[src/rtl/fifo_ctrl.sv]
// fifo_ctrl: pointer, occupancy, flag and state control for an external 2**ADDR_W x DATA_W FIFO memory
module fifo_ctrl #(
  parameter int DATA_W = 10,
  parameter int ADDR_W = 4,
  parameter int AF_THR = 14,
  parameter int AE_THR = 2
) (
  input  logic              clk,
  input  logic              reset,
  input  logic              push,
  input  logic              pop,
  input  logic [DATA_W-1:0] data_in,
  output logic              wr_en,
  output logic [ADDR_W-1:0] wr_add,
  output logic [DATA_W-1:0] data_to_mem,
  output logic              rd_en,
  output logic [ADDR_W-1:0] rd_add,
  output logic              data_valid,
  output logic [ADDR_W:0]   count,
  output logic              full,
  output logic              empty,
  output logic              almost_full,
  output logic              almost_empty,
  output logic              overflow,
  output logic              underflow,
  output logic [1:0]        state
);
  typedef enum logic [1:0] {ST_EMPTY, ST_PARTIAL, ST_FULL, ST_ERROR} state_t;
  localparam logic [ADDR_W:0] DEPTH = {1'b1, {ADDR_W{1'b0}}};
  localparam logic [ADDR_W:0] AF_C = AF_THR[ADDR_W:0];
  localparam logic [ADDR_W:0] AE_C = AE_THR[ADDR_W:0];
  logic [ADDR_W-1:0] wr_ptr_q, wr_ptr_d, rd_ptr_q, rd_ptr_d;
  logic [ADDR_W:0] count_q, count_d;
  logic valid_q, ovf_q, ovf_d, unf_q, unf_d;
  logic ovf_ev, unf_ev;
  state_t state_q, state_d;
  assign full = count_q == DEPTH;
  assign empty = count_q == '0;
  assign almost_full = count_q >= AF_C;
  assign almost_empty = count_q <= AE_C;
  assign wr_en = push & ~full & ~reset;
  assign rd_en = pop & ~empty & ~reset;
  assign wr_add = wr_ptr_q;
  assign rd_add = rd_ptr_q;
  assign data_to_mem = data_in;
  assign data_valid = valid_q;
  assign count = count_q;
  assign overflow = ovf_q;
  assign underflow = unf_q;
  assign state = state_q;
  assign ovf_ev = push & full;
  assign unf_ev = pop & empty;
  // next pointers, occupancy, sticky errors and controller state
  always_comb begin
    wr_ptr_d = wr_en ? wr_ptr_q + 1'b1 : wr_ptr_q;
    rd_ptr_d = rd_en ? rd_ptr_q + 1'b1 : rd_ptr_q;
    count_d = (wr_en & ~rd_en) ? count_q + 1'b1 : (rd_en & ~wr_en) ? count_q - 1'b1 : count_q;
    ovf_d = ovf_q | ovf_ev;
    unf_d = unf_q | unf_ev;
    state_d = (state_q == ST_ERROR || ovf_ev || unf_ev) ? ST_ERROR :
              count_d == DEPTH ? ST_FULL : count_d == '0 ? ST_EMPTY : ST_PARTIAL;
  end
  // datapath registers; reset discards all occupancy without touching memory
  always_ff @(posedge clk or posedge reset) begin
    if (reset) begin
      wr_ptr_q <= '0;
      rd_ptr_q <= '0;
      count_q <= '0;
      valid_q <= 1'b0;
      ovf_q <= 1'b0;
      unf_q <= 1'b0;
    end else begin
      wr_ptr_q <= wr_ptr_d;
      rd_ptr_q <= rd_ptr_d;
      count_q <= count_d;
      valid_q <= rd_en;
      ovf_q <= ovf_d;
      unf_q <= unf_d;
    end
  end
  // controller state; ERROR is left only through reset
  always_ff @(posedge clk or posedge reset) begin
    if (reset) state_q <= ST_EMPTY;
    else state_q <= state_d;
  end
endmodule
[config.mk]
export PLATFORM = asap7
export DESIGN_NAME = fifo_ctrl
export DESIGN_NICKNAME = d
export VERILOG_FILES = /design/src/rtl/fifo_ctrl.sv
export SDC_FILE = /design/constraint.sdc
export NUM_CORES = 1
export LEC_CHECK = 0
export BUFFER_PORTS_ARGS = -buffer_cell BUFx4_ASAP7_75t_R
export CORE_MARGIN = 1
export CORE_UTILIZATION = 50
export CORNER = TC
export CTS_CLUSTER_DIAMETER = 25
export DETAILED_ROUTE_END_ITERATION = 12
export PLACE_DENSITY = 0.84
export SLEW_MARGIN = 20
export SYNTH_ARGS = -nofsm -noshare
export SYNTH_HDL_FRONTEND = slang
export SYNTH_SLANG_ARGS = --single-unit
[constraint.sdc]
# times in ps, capacitances in fF
create_clock -name clk -period 375 [get_ports clk]
set_input_delay 56.25 -clock clk [delete_from_list [all_inputs] [get_ports clk]]
set_output_delay 56.25 -clock clk [all_outputs]
set_load 2 [all_outputs]
==> results of run 1 <==
==> state kept, by name, summed over array words and instances, names as in the netlist <==
signal	flops
underflow	1
overflow	1
state	2
wr_add	4
data_valid	1
count	5
rd_add	4
==> per-layer routing <==
metal | GRT usage (%) | vias to the layer above
M4 | 2.47 | 34
M6 | 0.548 | 0
M7 | 0 | -
M5 | 2.38 | 6
M1 | - | 430
M2 | 14.3 | 606
M3 | 13.2 | 110
==> cells in the mapped netlist (all sizes together), types with 2 or more instances <==
cell type and n:
OR2 2, NAND2 4, AND5 2, OA211 5
INV 24, DFFASRHQN 18, BUF 16, OR3 9
AO21 6, OR4 4, OA21 2, XNOR2 10
AND4 2, AND3 2, AND2 6, NOR2 3
==> layout make-up <==
cell class                 count  area (um2)
tap                           40        1.17
inverter                      24        1.06
multi-input combinational     62        6.71
fill                         161        10.5
tie                           18       0.787
sequential                    18        6.82
clock buffer                   4       0.394
timing repair buffer          29        2.93
==> worst max-delay path by stage <==
stage	start	to	slack (ps)
final	count[2]$_DFF_PP0_	rd_en	23
after global routing	count[2]$_DFF_PP0_	rd_en	14
after CTS	count[2]$_DFF_PP0_	rd_en	24
after detailed placement	count[0]$_DFF_PP0_	state[1]$_DFF_PP0_	64
after global placement	count[2]$_DFF_PP0_	state[1]$_DFF_PP0_	70
after floorplan	reset	state[1]$_DFF_PP0_	46
==> through the flow <==
| stage | std cells | hold WS (ps) | area (um2) | total power [mW] | utilization [%] |
|---|---|---|---|---|---|
| 3_3_place_gp | 191 | 68.2 | 19.5 | 0.304 | 64.2 |
| 5_1_grt | 195 | 32.2 | 19.9 | 0.352 | 65.5 |
| 4_1_cts | 195 | 32.4 | 19.9 | 0.342 | 65.5 |
| 6_report | 195 | 33.6 | 19.9 | 0.341 | 65.5 |
| 3_5_place_dp | 191 | 67.8 | 19.5 | 0.307 | 64.2 |
| 2_1_floorplan | 138 | 63.5 | 16.8 | 0.257 | - |
==> worst register-to-register path, delay by kind of cell (launching register included) <==
kind / cells / stage delay [ps]
compound gates: 3 / 101
simple gates: 3 / 108
flops: 1 / 92
==> power groups by stage <==
stage          Combinational [mW]  Clock [mW]  Sequential [mW]
2_1_floorplan               0.150           0            0.107
5_1_grt                     0.189      0.0379            0.126
3_5_place_dp                0.182           0            0.125
6_report                    0.181      0.0358            0.123
4_1_cts                     0.183      0.0360            0.123
3_3_place_gp                0.181           0            0.123
==> placed cells by master (no fill, tap or decap), drive strengths merged, types with 2 or more instances in the layout <==
master	Yosys	routed
AND2	6	6
AND3	2	2
AND4	2	2
AND5	2	2
AO21	6	6
BUF	16	33
DFFASRHQN	18	18
INV	24	24
NAND2	4	4
NOR2	3	3
OA21	2	2
OA211	5	5
OR2	2	2
OR3	9	9
OR4	4	4
TIEHI	1	18
XNOR2	10	10
==> logic make-up (layout without fill, tap and decap cells) <==
group	after synthesis	after routing	synth area share [%]
buffers and inverters	40	57	15.2
other	1	18	0.273
and+or+nand+nor	35	35	20.2
xor gates and xnor gates	10	10	10.0
AOI/OAI and AO/OA	17	17	11.7
DFF	18	18	42.6
==> summary.md, run 1 <==
| Metric | Value |
|---|---|
| Status | complete, no violations |
| CP delay by family, top | simple AND/OR/NAND/NOR gates |
| Total track usage | 6.65% |
| Routability cong. | 0.514 |
| Combinational power share | 53.3% |
| Drt total wl | 310 um |
| Ys Warns | 1 |
| Synth area leader | DFFASRHQNx1 |
| Crit path max fanout | 10 |
| Hold Path Class | input pin to async pin |
| CTS tree | done |
| M3 wire length | 152 um |
| Total core area | 30.3 um2 |
| Critical path depth in cells | 4 |
| Number of remaining DRC errors | 0 |
| Pint | 0.216 mW |
| CTS Sinks | 18 |
| Total Neg Setup Slack | 0 ps |
| Top cell type's share of synthesized area | 42.6% |
| Cell variety after synth | 26 |
| Worst Tran Pin Value | 75.0 ps |
| Mapped Cells | 121 |
| Synth Cell Area | 16.0 um2 |
| Via count | 1186 |
| Critical-path top delay cell | DFFASRHQNx1 |
| Highest Clock Rate | 2.84 GHz |
| CP max stage delay | 93 ps |
| Port buffer count | 27 |
| Clk_skew | 3.52 ps |
| Fin crit share | 93.8% |
| DR pass1 iterations | 4 |
| Peak supply drop | 0.00731 V |
| Worst path bufs/invs | 2 |
| Clock power share | 10.5% |
| Post-route ant nets | 0 |
| Vias in the first global route | 1093 |
| DPL Wire Length | 248 um |
| Relative slew margins | 76.6% |
| CP arrival | 296 ps |
| Vert. Die Dim | 7.66 um |
| Largest net degree at the start of global routing | 11 |
| Critical Path Start Type | flip-flop |
| Std-Cell Rows | 20 |
| Post-CTS Setup Inserts | 0 |
| Hold Fails Final Rpt | 0 |
| M2 Wirelength | 96 um |
| Total gr overflow | 0 |
| Pre-CTS setup slack | 63.8 ps |
| Lkg Pwr | 13.9 nW |
| Top cells by area, synth | DFFASRHQNx1, XNOR2x2, INVx1, BUFx2, OR3x1 |
| Worst flop-to-flop path endpoint | state[1]$_DFF_PP0_ |
| H-tree Lvls | 1 |
| Reg clk slew, reported paths | 33 ps |
| Top sig layer | M6 |
| Nets | 170 |
| Seq/Total Area, Yosys | 42.6% |
| M4 routed WL | 45 um |
| Initial Util | 52.8% |
| Seq pwr share | 36.2% |
| Share of flip-flops with an asynchronous set or reset | 100% |
| Area delta synth->final | 24.1% |
| Layout cell share with drive strength beyond 1 | 38.1% |
| #FFs+latches synth | 18 |
| Worst Setup Slack, final | 23.1 ps |
| Io pins | 48 |
| CP required | 319 ps |
| Worst skew pair latency | 46 ps |
| Worst-path cell chain | AND5x1 -> OR3x1 -> INVx1 -> BUFx4 |
| Pwr dens | 17100 nW/um2 |
| Primary FF master, synth | DFFASRHQNx1 |
| Initial drt markers | 41 |
| CTS buffer count | 3 |
| Final Slew Violations | 0 |
| Critical path type | flip-flop to output port |
| Final setup violation count | 0 |
| Hold_buf cts | 0 |
| Max_cap viols | 0 |
| WL/cell | 1.59 um |
| Worst r2r src | count[3]$_DFF_PP0_ |
| Die area | 58.6 um2 |
| NetSw | 0.124 mW |
| Unrepaired setup endpoints after global routing | no |
| Die span in x | 7.66 um |
| Syn avg cell area | 0.132 um2 |
| Vias/cell | 6.08 |
| R2R Setup Slk | 58 ps |
| Global-route wire length before repair | 500 um |
| Worst setup EP type | output port |
| R2R depth | 6 |
| CTS root buffer | BUFx2 |
| Final Critical Period | 352 ps |
| # diodes | 0 |
| Maximum clock path buffer count | 2 |
| Resized Gates After CTS | 0 |
| Switching share of power | 36.5% |
No activity file was read; power rests on OpenSTA's default activity.
==> run 2: changes to the inputs <==
--- a/config.mk
+++ b/config.mk
@@ -6,12 +6,15 @@
 export NUM_CORES = 1
 export LEC_CHECK = 0
 export BUFFER_PORTS_ARGS = -buffer_cell BUFx4_ASAP7_75t_R
+export CELL_PAD_IN_SITES_DETAIL_PLACEMENT = 1
+export CELL_PAD_IN_SITES_GLOBAL_PLACEMENT = 2
 export CORE_MARGIN = 1
-export CORE_UTILIZATION = 50
+export CORE_UTILIZATION = 30
 export CORNER = TC
 export CTS_CLUSTER_DIAMETER = 25
+export CTS_CLUSTER_SIZE = 24
 export DETAILED_ROUTE_END_ITERATION = 12
-export PLACE_DENSITY = 0.84
+export PLACE_DENSITY = 0.83
 export SLEW_MARGIN = 20
 export SYNTH_ARGS = -nofsm -noshare
 export SYNTH_HDL_FRONTEND = slang
==> summary.md, run 2 (synthesis results as in run 1) <==
| Metric | Value |
|---|---|
| CTS Sinks | 18 (unchanged) |
| Total Neg Setup Slack | 0 ps (unchanged) |
| Filler cell count | 321 (+99%) |
| Worst skew pair latency | 45 ps (about the same) |
| Final Slew Violations | 0 (unchanged) |
| Lkg Pwr | 14.0 nW (+0.17%) |
| Vert. Die Dim | 9.30 um (+21%) |
| H-tree Lvls | 1 (unchanged) |
| Post-route ant nets | 0 (unchanged) |
| Highest Clock Rate | 2.81 GHz (-1.3%) |
| # diodes | 0 (unchanged) |
| Nets | 170 (unchanged) |
| Fin cells | 207 (+6.2%) |
| Worst setup EP type | output port |
| R2R depth | 6 (unchanged) |
| Clk_skew | 3.82 ps (+0.298 ps) |
| Area delta synth->final | 26.3% |
| Fin crit share | 95.1% (+1.2 points) |
| CTS tree | done |
| Total core area | 50.8 um2 (+67%) |
| Status | complete, no violations |
| Io pins | 48 (unchanged) |
| CP required | 319 ps (about the same) |
| Vias in the first global route | 1143 (+4.6%) |
| Most frequent cells in the layout | BUFx4, INVx1, DFFASRHQNx1, TIEHIx1, XNOR2x2 |
| Worst flop-to-flop path endpoint | state[1]$_DFF_PP0_ |
| Final setup violation count | 0 (unchanged) |
| Unrepaired setup endpoints after global routing | no |
| Total gr overflow | 0 (unchanged) |
| Initial Util | 31.5% (-21 points) |
| Via count | 1166 (-1.7%) |
| Initial drt markers | 17 (-59%) |
| Pwr dens | 16900 nW/um2 (-1.4%) |
| Critical path type | flip-flop to output port |
| WL/cell | 1.64 um (+3.3%) |
| Commonest non-fill, non-tap cell in the layout | BUFx4 |
| Reg clk slew, reported paths | 31 ps (-2 ps) |
| Layout cell share with drive strength beyond 1 | 38.1% (unchanged) |
| Global-route wire length before repair | 562 um (+12%) |
| Number of remaining DRC errors | 0 (unchanged) |
| DPL Wire Length | 270 um (+9.0%) |
| R2R Setup Slk | 52 ps (-7 ps) |
| Relative slew margins | 75.8% (-0.81 points) |
| Drt total wl | 340 um (+9.7%) |
| CTS root buffer | BUFx2 |
| Hold Fails Final Rpt | 0 (unchanged) |
| # placed instances | 203 (+6.3%) |
| Largest net degree at the start of global routing | 14 (+3) |
| Max reg flops | 5 (unchanged) |
| Worst Tran Pin Value | 77.6 ps (+2.60 ps) |
| CP arrival | 300 ps (+5 ps) |
| Resized Gates After CTS | 0 (unchanged) |
| Routability cong. | 0.503 (-2.1%) |
| Maximum clock path buffer count | 2 (unchanged) |
| Hold_buf cts | 0 (unchanged) |
| Die span in x | 9.30 um (+21%) |
| Hold Path Class | input pin to async pin |
| Worst r2r src | count[2]$_DFF_PP0_ |
| Die area | 86.6 um2 (+48%) |
| Post-CTS Setup Inserts | 0 (unchanged) |
| Critical Path Start Type | flip-flop |
| Total track usage | 5.05% (-1.6 points) |
| Final Critical Period | 356 ps (+4.57 ps) |
| DR pass1 iterations | 2 (-2) |
| Peak supply drop | 0.00240 V (-67%) |
| Port buffer count | 27 (unchanged) |
| Worst hold slack | 37.3 ps (+3.72 ps) |
| Max_cap viols | 0 (unchanged) |
| Vias/cell | 5.63 (-7.4%) |
| Std-Cell Rows | 26 (+30%) |
| CTS buffer count | 3 (unchanged) |
| Crit path max fanout | 10 (unchanged) |
## run 2: cell counts in the layout (fill, tap and decap cells not counted)
Identical to the previous run, type by type.
## run 2: final cells by class
class	instances	area, um2	share of cell area, %
sequential	18	6.82	33.7
tap	52	1.52	7.50
inverter	24	1.06	5.26
tie	18	0.787	3.89
timing repair buffer	29	2.93	14.5
multi-input combinational	62	6.71	33.2
clock buffer	4	0.394	1.95
## run 2: layer usage
metal,global-route usage [%],wire length (um),vias up
M5,2.25,17,4
M7,0,0,-
M6,0.152,0,0
M1,-,-,430
M2,11.0,133,635
M4,2.95,43,28
M3,8.69,145,69
## run 2: worst max-delay path by stage
stage	from	endpoint	slack (ps)	cells past startpoint
2_1_floorplan	reset	state[1]$_DFF_PP0_	46	7
3_3_place_gp	count[2]$_DFF_PP0_	state[1]$_DFF_PP0_	65	6
3_5_place_dp	count[2]$_DFF_PP0_	state[1]$_DFF_PP0_	59	6
4_1_cts	count[2]$_DFF_PP0_	rd_en	17	4
5_1_grt	count[2]$_DFF_PP0_	rd_en	6	4
6_report	count[2]$_DFF_PP0_	rd_en	19	4
## run 2: worst max-delay path: stages (launching register included)
cell and delay (ps):
DFFASRHQNx1 93, AND5x1 51, OR3x1 47, INVx1 28, BUFx4 33
## run 2: per-stage QoR
step / util (%) / worst slack [ps] / instance area (um2) / power [mW]
after global routing: 39.8 / 6.24 / 20.2 / 0.356
final: 39.8 / 18.5 / 20.2 / 0.342
after detailed placement: 39.0 / 58.7 / 19.8 / 0.310
after CTS: 39.8 / 16.9 / 20.2 / 0.344
after floorplan: - / 46.4 / 16.8 / 0.257
after global placement: 39.0 / 65.0 / 19.8 / 0.308
## run 2: where the power goes
group          internal [mW]  leakage [nW]  total [mW]  switching [mW]
registers             0.0931          3.22       0.121          0.0278
clock network         0.0172         0.443      0.0347          0.0175
logic                  0.107          10.3       0.186          0.0789
==> run 3: changes to the inputs <==
--- a/config.mk
+++ b/config.mk
@@ -9,12 +9,13 @@
 export CELL_PAD_IN_SITES_DETAIL_PLACEMENT = 1
 export CELL_PAD_IN_SITES_GLOBAL_PLACEMENT = 2
 export CORE_MARGIN = 1
-export CORE_UTILIZATION = 30
+export CORE_UTILIZATION = 31
 export CORNER = TC
+export CTS_BUF_LIST = BUFx8_ASAP7_75t_R
 export CTS_CLUSTER_DIAMETER = 25
 export CTS_CLUSTER_SIZE = 24
 export DETAILED_ROUTE_END_ITERATION = 12
-export PLACE_DENSITY = 0.83
+export PLACE_DENSITY = 0.85
 export SLEW_MARGIN = 20
 export SYNTH_ARGS = -nofsm -noshare
 export SYNTH_HDL_FRONTEND = slang
==> summary.md, run 3 (synthesis results as in run 1) <==
| Metric | Value |
|---|---|
| Status | complete, no violations |
| Crit path max fanout | 10 (unchanged) |
| Final Critical Period | 349 ps (-7.42 ps) |
| Max_cap viols | 0 (unchanged) |
| Vert. Die Dim | 9.19 um (-1.3%) |
| Total track usage | 5.09% (+0.050 points) |
| Nets | 170 (unchanged) |
| Worst hold slack | 41.8 ps (+4.45 ps) |
| Critical-path top delay cell | DFFASRHQNx1 |
| R2R depth | 6 (unchanged) |
| Worst setup EP type | output port |
| Critical Path Start Type | flip-flop |
| Fin crit share | 93.1% (-2.0 points) |
| CP delay by family, top | simple AND/OR/NAND/NOR gates |
| Design Area, Final | 20.5 um2 (+1.5%) |
| Post-route ant nets | 0 (unchanged) |
| Maximum clock path buffer count | 2 (unchanged) |
| Worst path bufs/invs | 2 (unchanged) |
| CP max stage delay | 88 ps (-5 ps) |
| Worst Setup Slack, final | 25.9 ps (+7.42 ps) |
| Final Slew Violations | 0 (unchanged) |
| Routability cong. | 0.498 (-0.97%) |
| Number of remaining DRC errors | 0 (unchanged) |
| Via count | 1148 (-1.5%) |
| H-tree Lvls | 1 (unchanged) |
| Worst skew pair latency | 44 ps (about the same) |
| Highest Clock Rate | 2.86 GHz (+2.1%) |
| Max reg flops | 5 (unchanged) |
| Relative slew margins | 76.0% (+0.22 points) |
| Largest net degree at the start of global routing | 14 (unchanged) |
| Total core area | 50.0 um2 (-1.5%) |
| Critical path depth in cells | 4 (unchanged) |
| Worst Tran Pin Value | 76.9 ps (-0.698 ps) |
| CTS Sinks | 18 (unchanged) |
| CP arrival | 293 ps (-7 ps) |
| Port buffer count | 27 (unchanged) |
| Commonest non-fill, non-tap cell in the layout | BUFx4 |
| Die span in x | 9.19 um (-1.3%) |
| Pre-CTS setup slack | 57.2 ps (-1.51 ps) |
| DR pass1 iterations | 3 (+1) |
| Hold Path Class | input pin to async pin |
| Vias/cell | 5.55 (-1.5%) |
| Hold_buf cts | 0 (unchanged) |
| M4 routed WL | 33 um (-23%) |
| Worst-path cell chain | AND5x1 -> OR3x1 -> INVx1 -> BUFx4 |
| Layout cell share with drive strength beyond 1 | 38.1% (unchanged) |
| CP required | 319 ps (about the same) |
| Total Neg Setup Slack | 0 ps (unchanged) |
| CTS buffer count | 3 (unchanged) |
| Total gr overflow | 0 (unchanged) |
| Io pins | 48 (unchanged) |
| # diodes | 0 (unchanged) |
| Lkg Pwr | 14.5 nW (+3.7%) |
| Global-route wire length before repair | 562 um (unchanged) |
| Most frequent cells in the layout | BUFx4, INVx1, DFFASRHQNx1, TIEHIx1, XNOR2x2 |
| Clk_skew | 1.37 ps (-2.45 ps) |
| Reg clk slew, reported paths | 14 ps (-17 ps) |
| Resized Gates After CTS | 0 (unchanged) |
| Critical path type | flip-flop to output port |
| DPL Wire Length | 261 um (-3.2%) |
| M2 Wirelength | 130 um (-2.3%) |
| CTS tree | done |
| Final setup violation count | 0 (unchanged) |
| Peak supply drop | 0.00245 V (+2.3%) |
| Initial drt markers | 18 (+1) |
| Initial Util | 32.0% (+0.48 points) |
| Post-CTS Setup Inserts | 0 (unchanged) |
| M3 wire length | 153 um (+5.5%) |
| Die area | 84.4 um2 (-2.5%) |
| Drt total wl | 338 um (-0.59%) |
| Hold Fails Final Rpt | 0 (unchanged) |
| Pwr dens | 17700 nW/um2 (+4.5%) |
| Placed cell area | 19.8 um2 (unchanged) |
| Area delta synth->final | 28.2% |
| Std-Cell Rows | 26 (unchanged) |
| Vias in the first global route | 1148 (+0.44%) |
| WL/cell | 1.63 um (-0.59%) |
| Unrepaired setup endpoints after global routing | no |
| CTS root buffer | BUFx8 |
-- run 3: worst register-to-register path, delay by kind of cell (launching register included) --
family          cells  stage delay, ps
flops               1              87
simple gates        3             109
compound gates      3             103
-- run 3: worst paths after layout --
path / startpoint / slack, ps / endpoint
hold reg to reg: overflow$_DFF_PP0_ / 67 / overflow$_DFF_PP0_
setup / recovery: count[2]$_DFF_PP0_ / 26 / rd_en
max in group asynchronous: reset / 266 / wr_add[2]$_DFFE_PP0P_
setup reg to reg: count[2]$_DFF_PP0_ / 59 / state[1]$_DFF_PP0_
min in group clk: push / 46 / state[0]$_DFF_PP0_
hold / removal: reset / 42 / count[1]$_DFF_PP0_
-- run 3: routing by layer --
metal,GRT usage (%),part of all wire (%)
M4,2.25,9.8
M2,11.1,38
M6,0.308,0.30
M7,0,0
M3,9.12,45
M5,2.40,5.6
-- run 3: metrics by stage --
stage / instances / power (mW) / util [%]
floorplan: 138 / 0.257 / -
CTS: 207 / 0.365 / 41.0
detailed placement: 203 / 0.309 / 39.6
finish: 207 / 0.363 / 41.0
global placement: 203 / 0.308 / 39.6
global route: 207 / 0.377 / 41.0
-- run 3: where the power goes --
| part | internal [mW] | switching (mW) |
|---|---|---|
| Combinational | 0.107 | 0.0785 |
| Sequential | 0.0938 | 0.0280 |
| Clock | 0.0361 | 0.0189 |
| Total | 0.237 | 0.125 |
-- run 3: area by class of cell --
cell class	count	area, um2
Clock buffer	4	0.700
Fill cell	324	29.5
Inverter	24	1.06
Multi-Input combinational cell	62	6.71
Sequential cell	18	6.82
Tap cell	52	1.52
Tie cell	18	0.787
Timing Repair Buffer	29	2.93
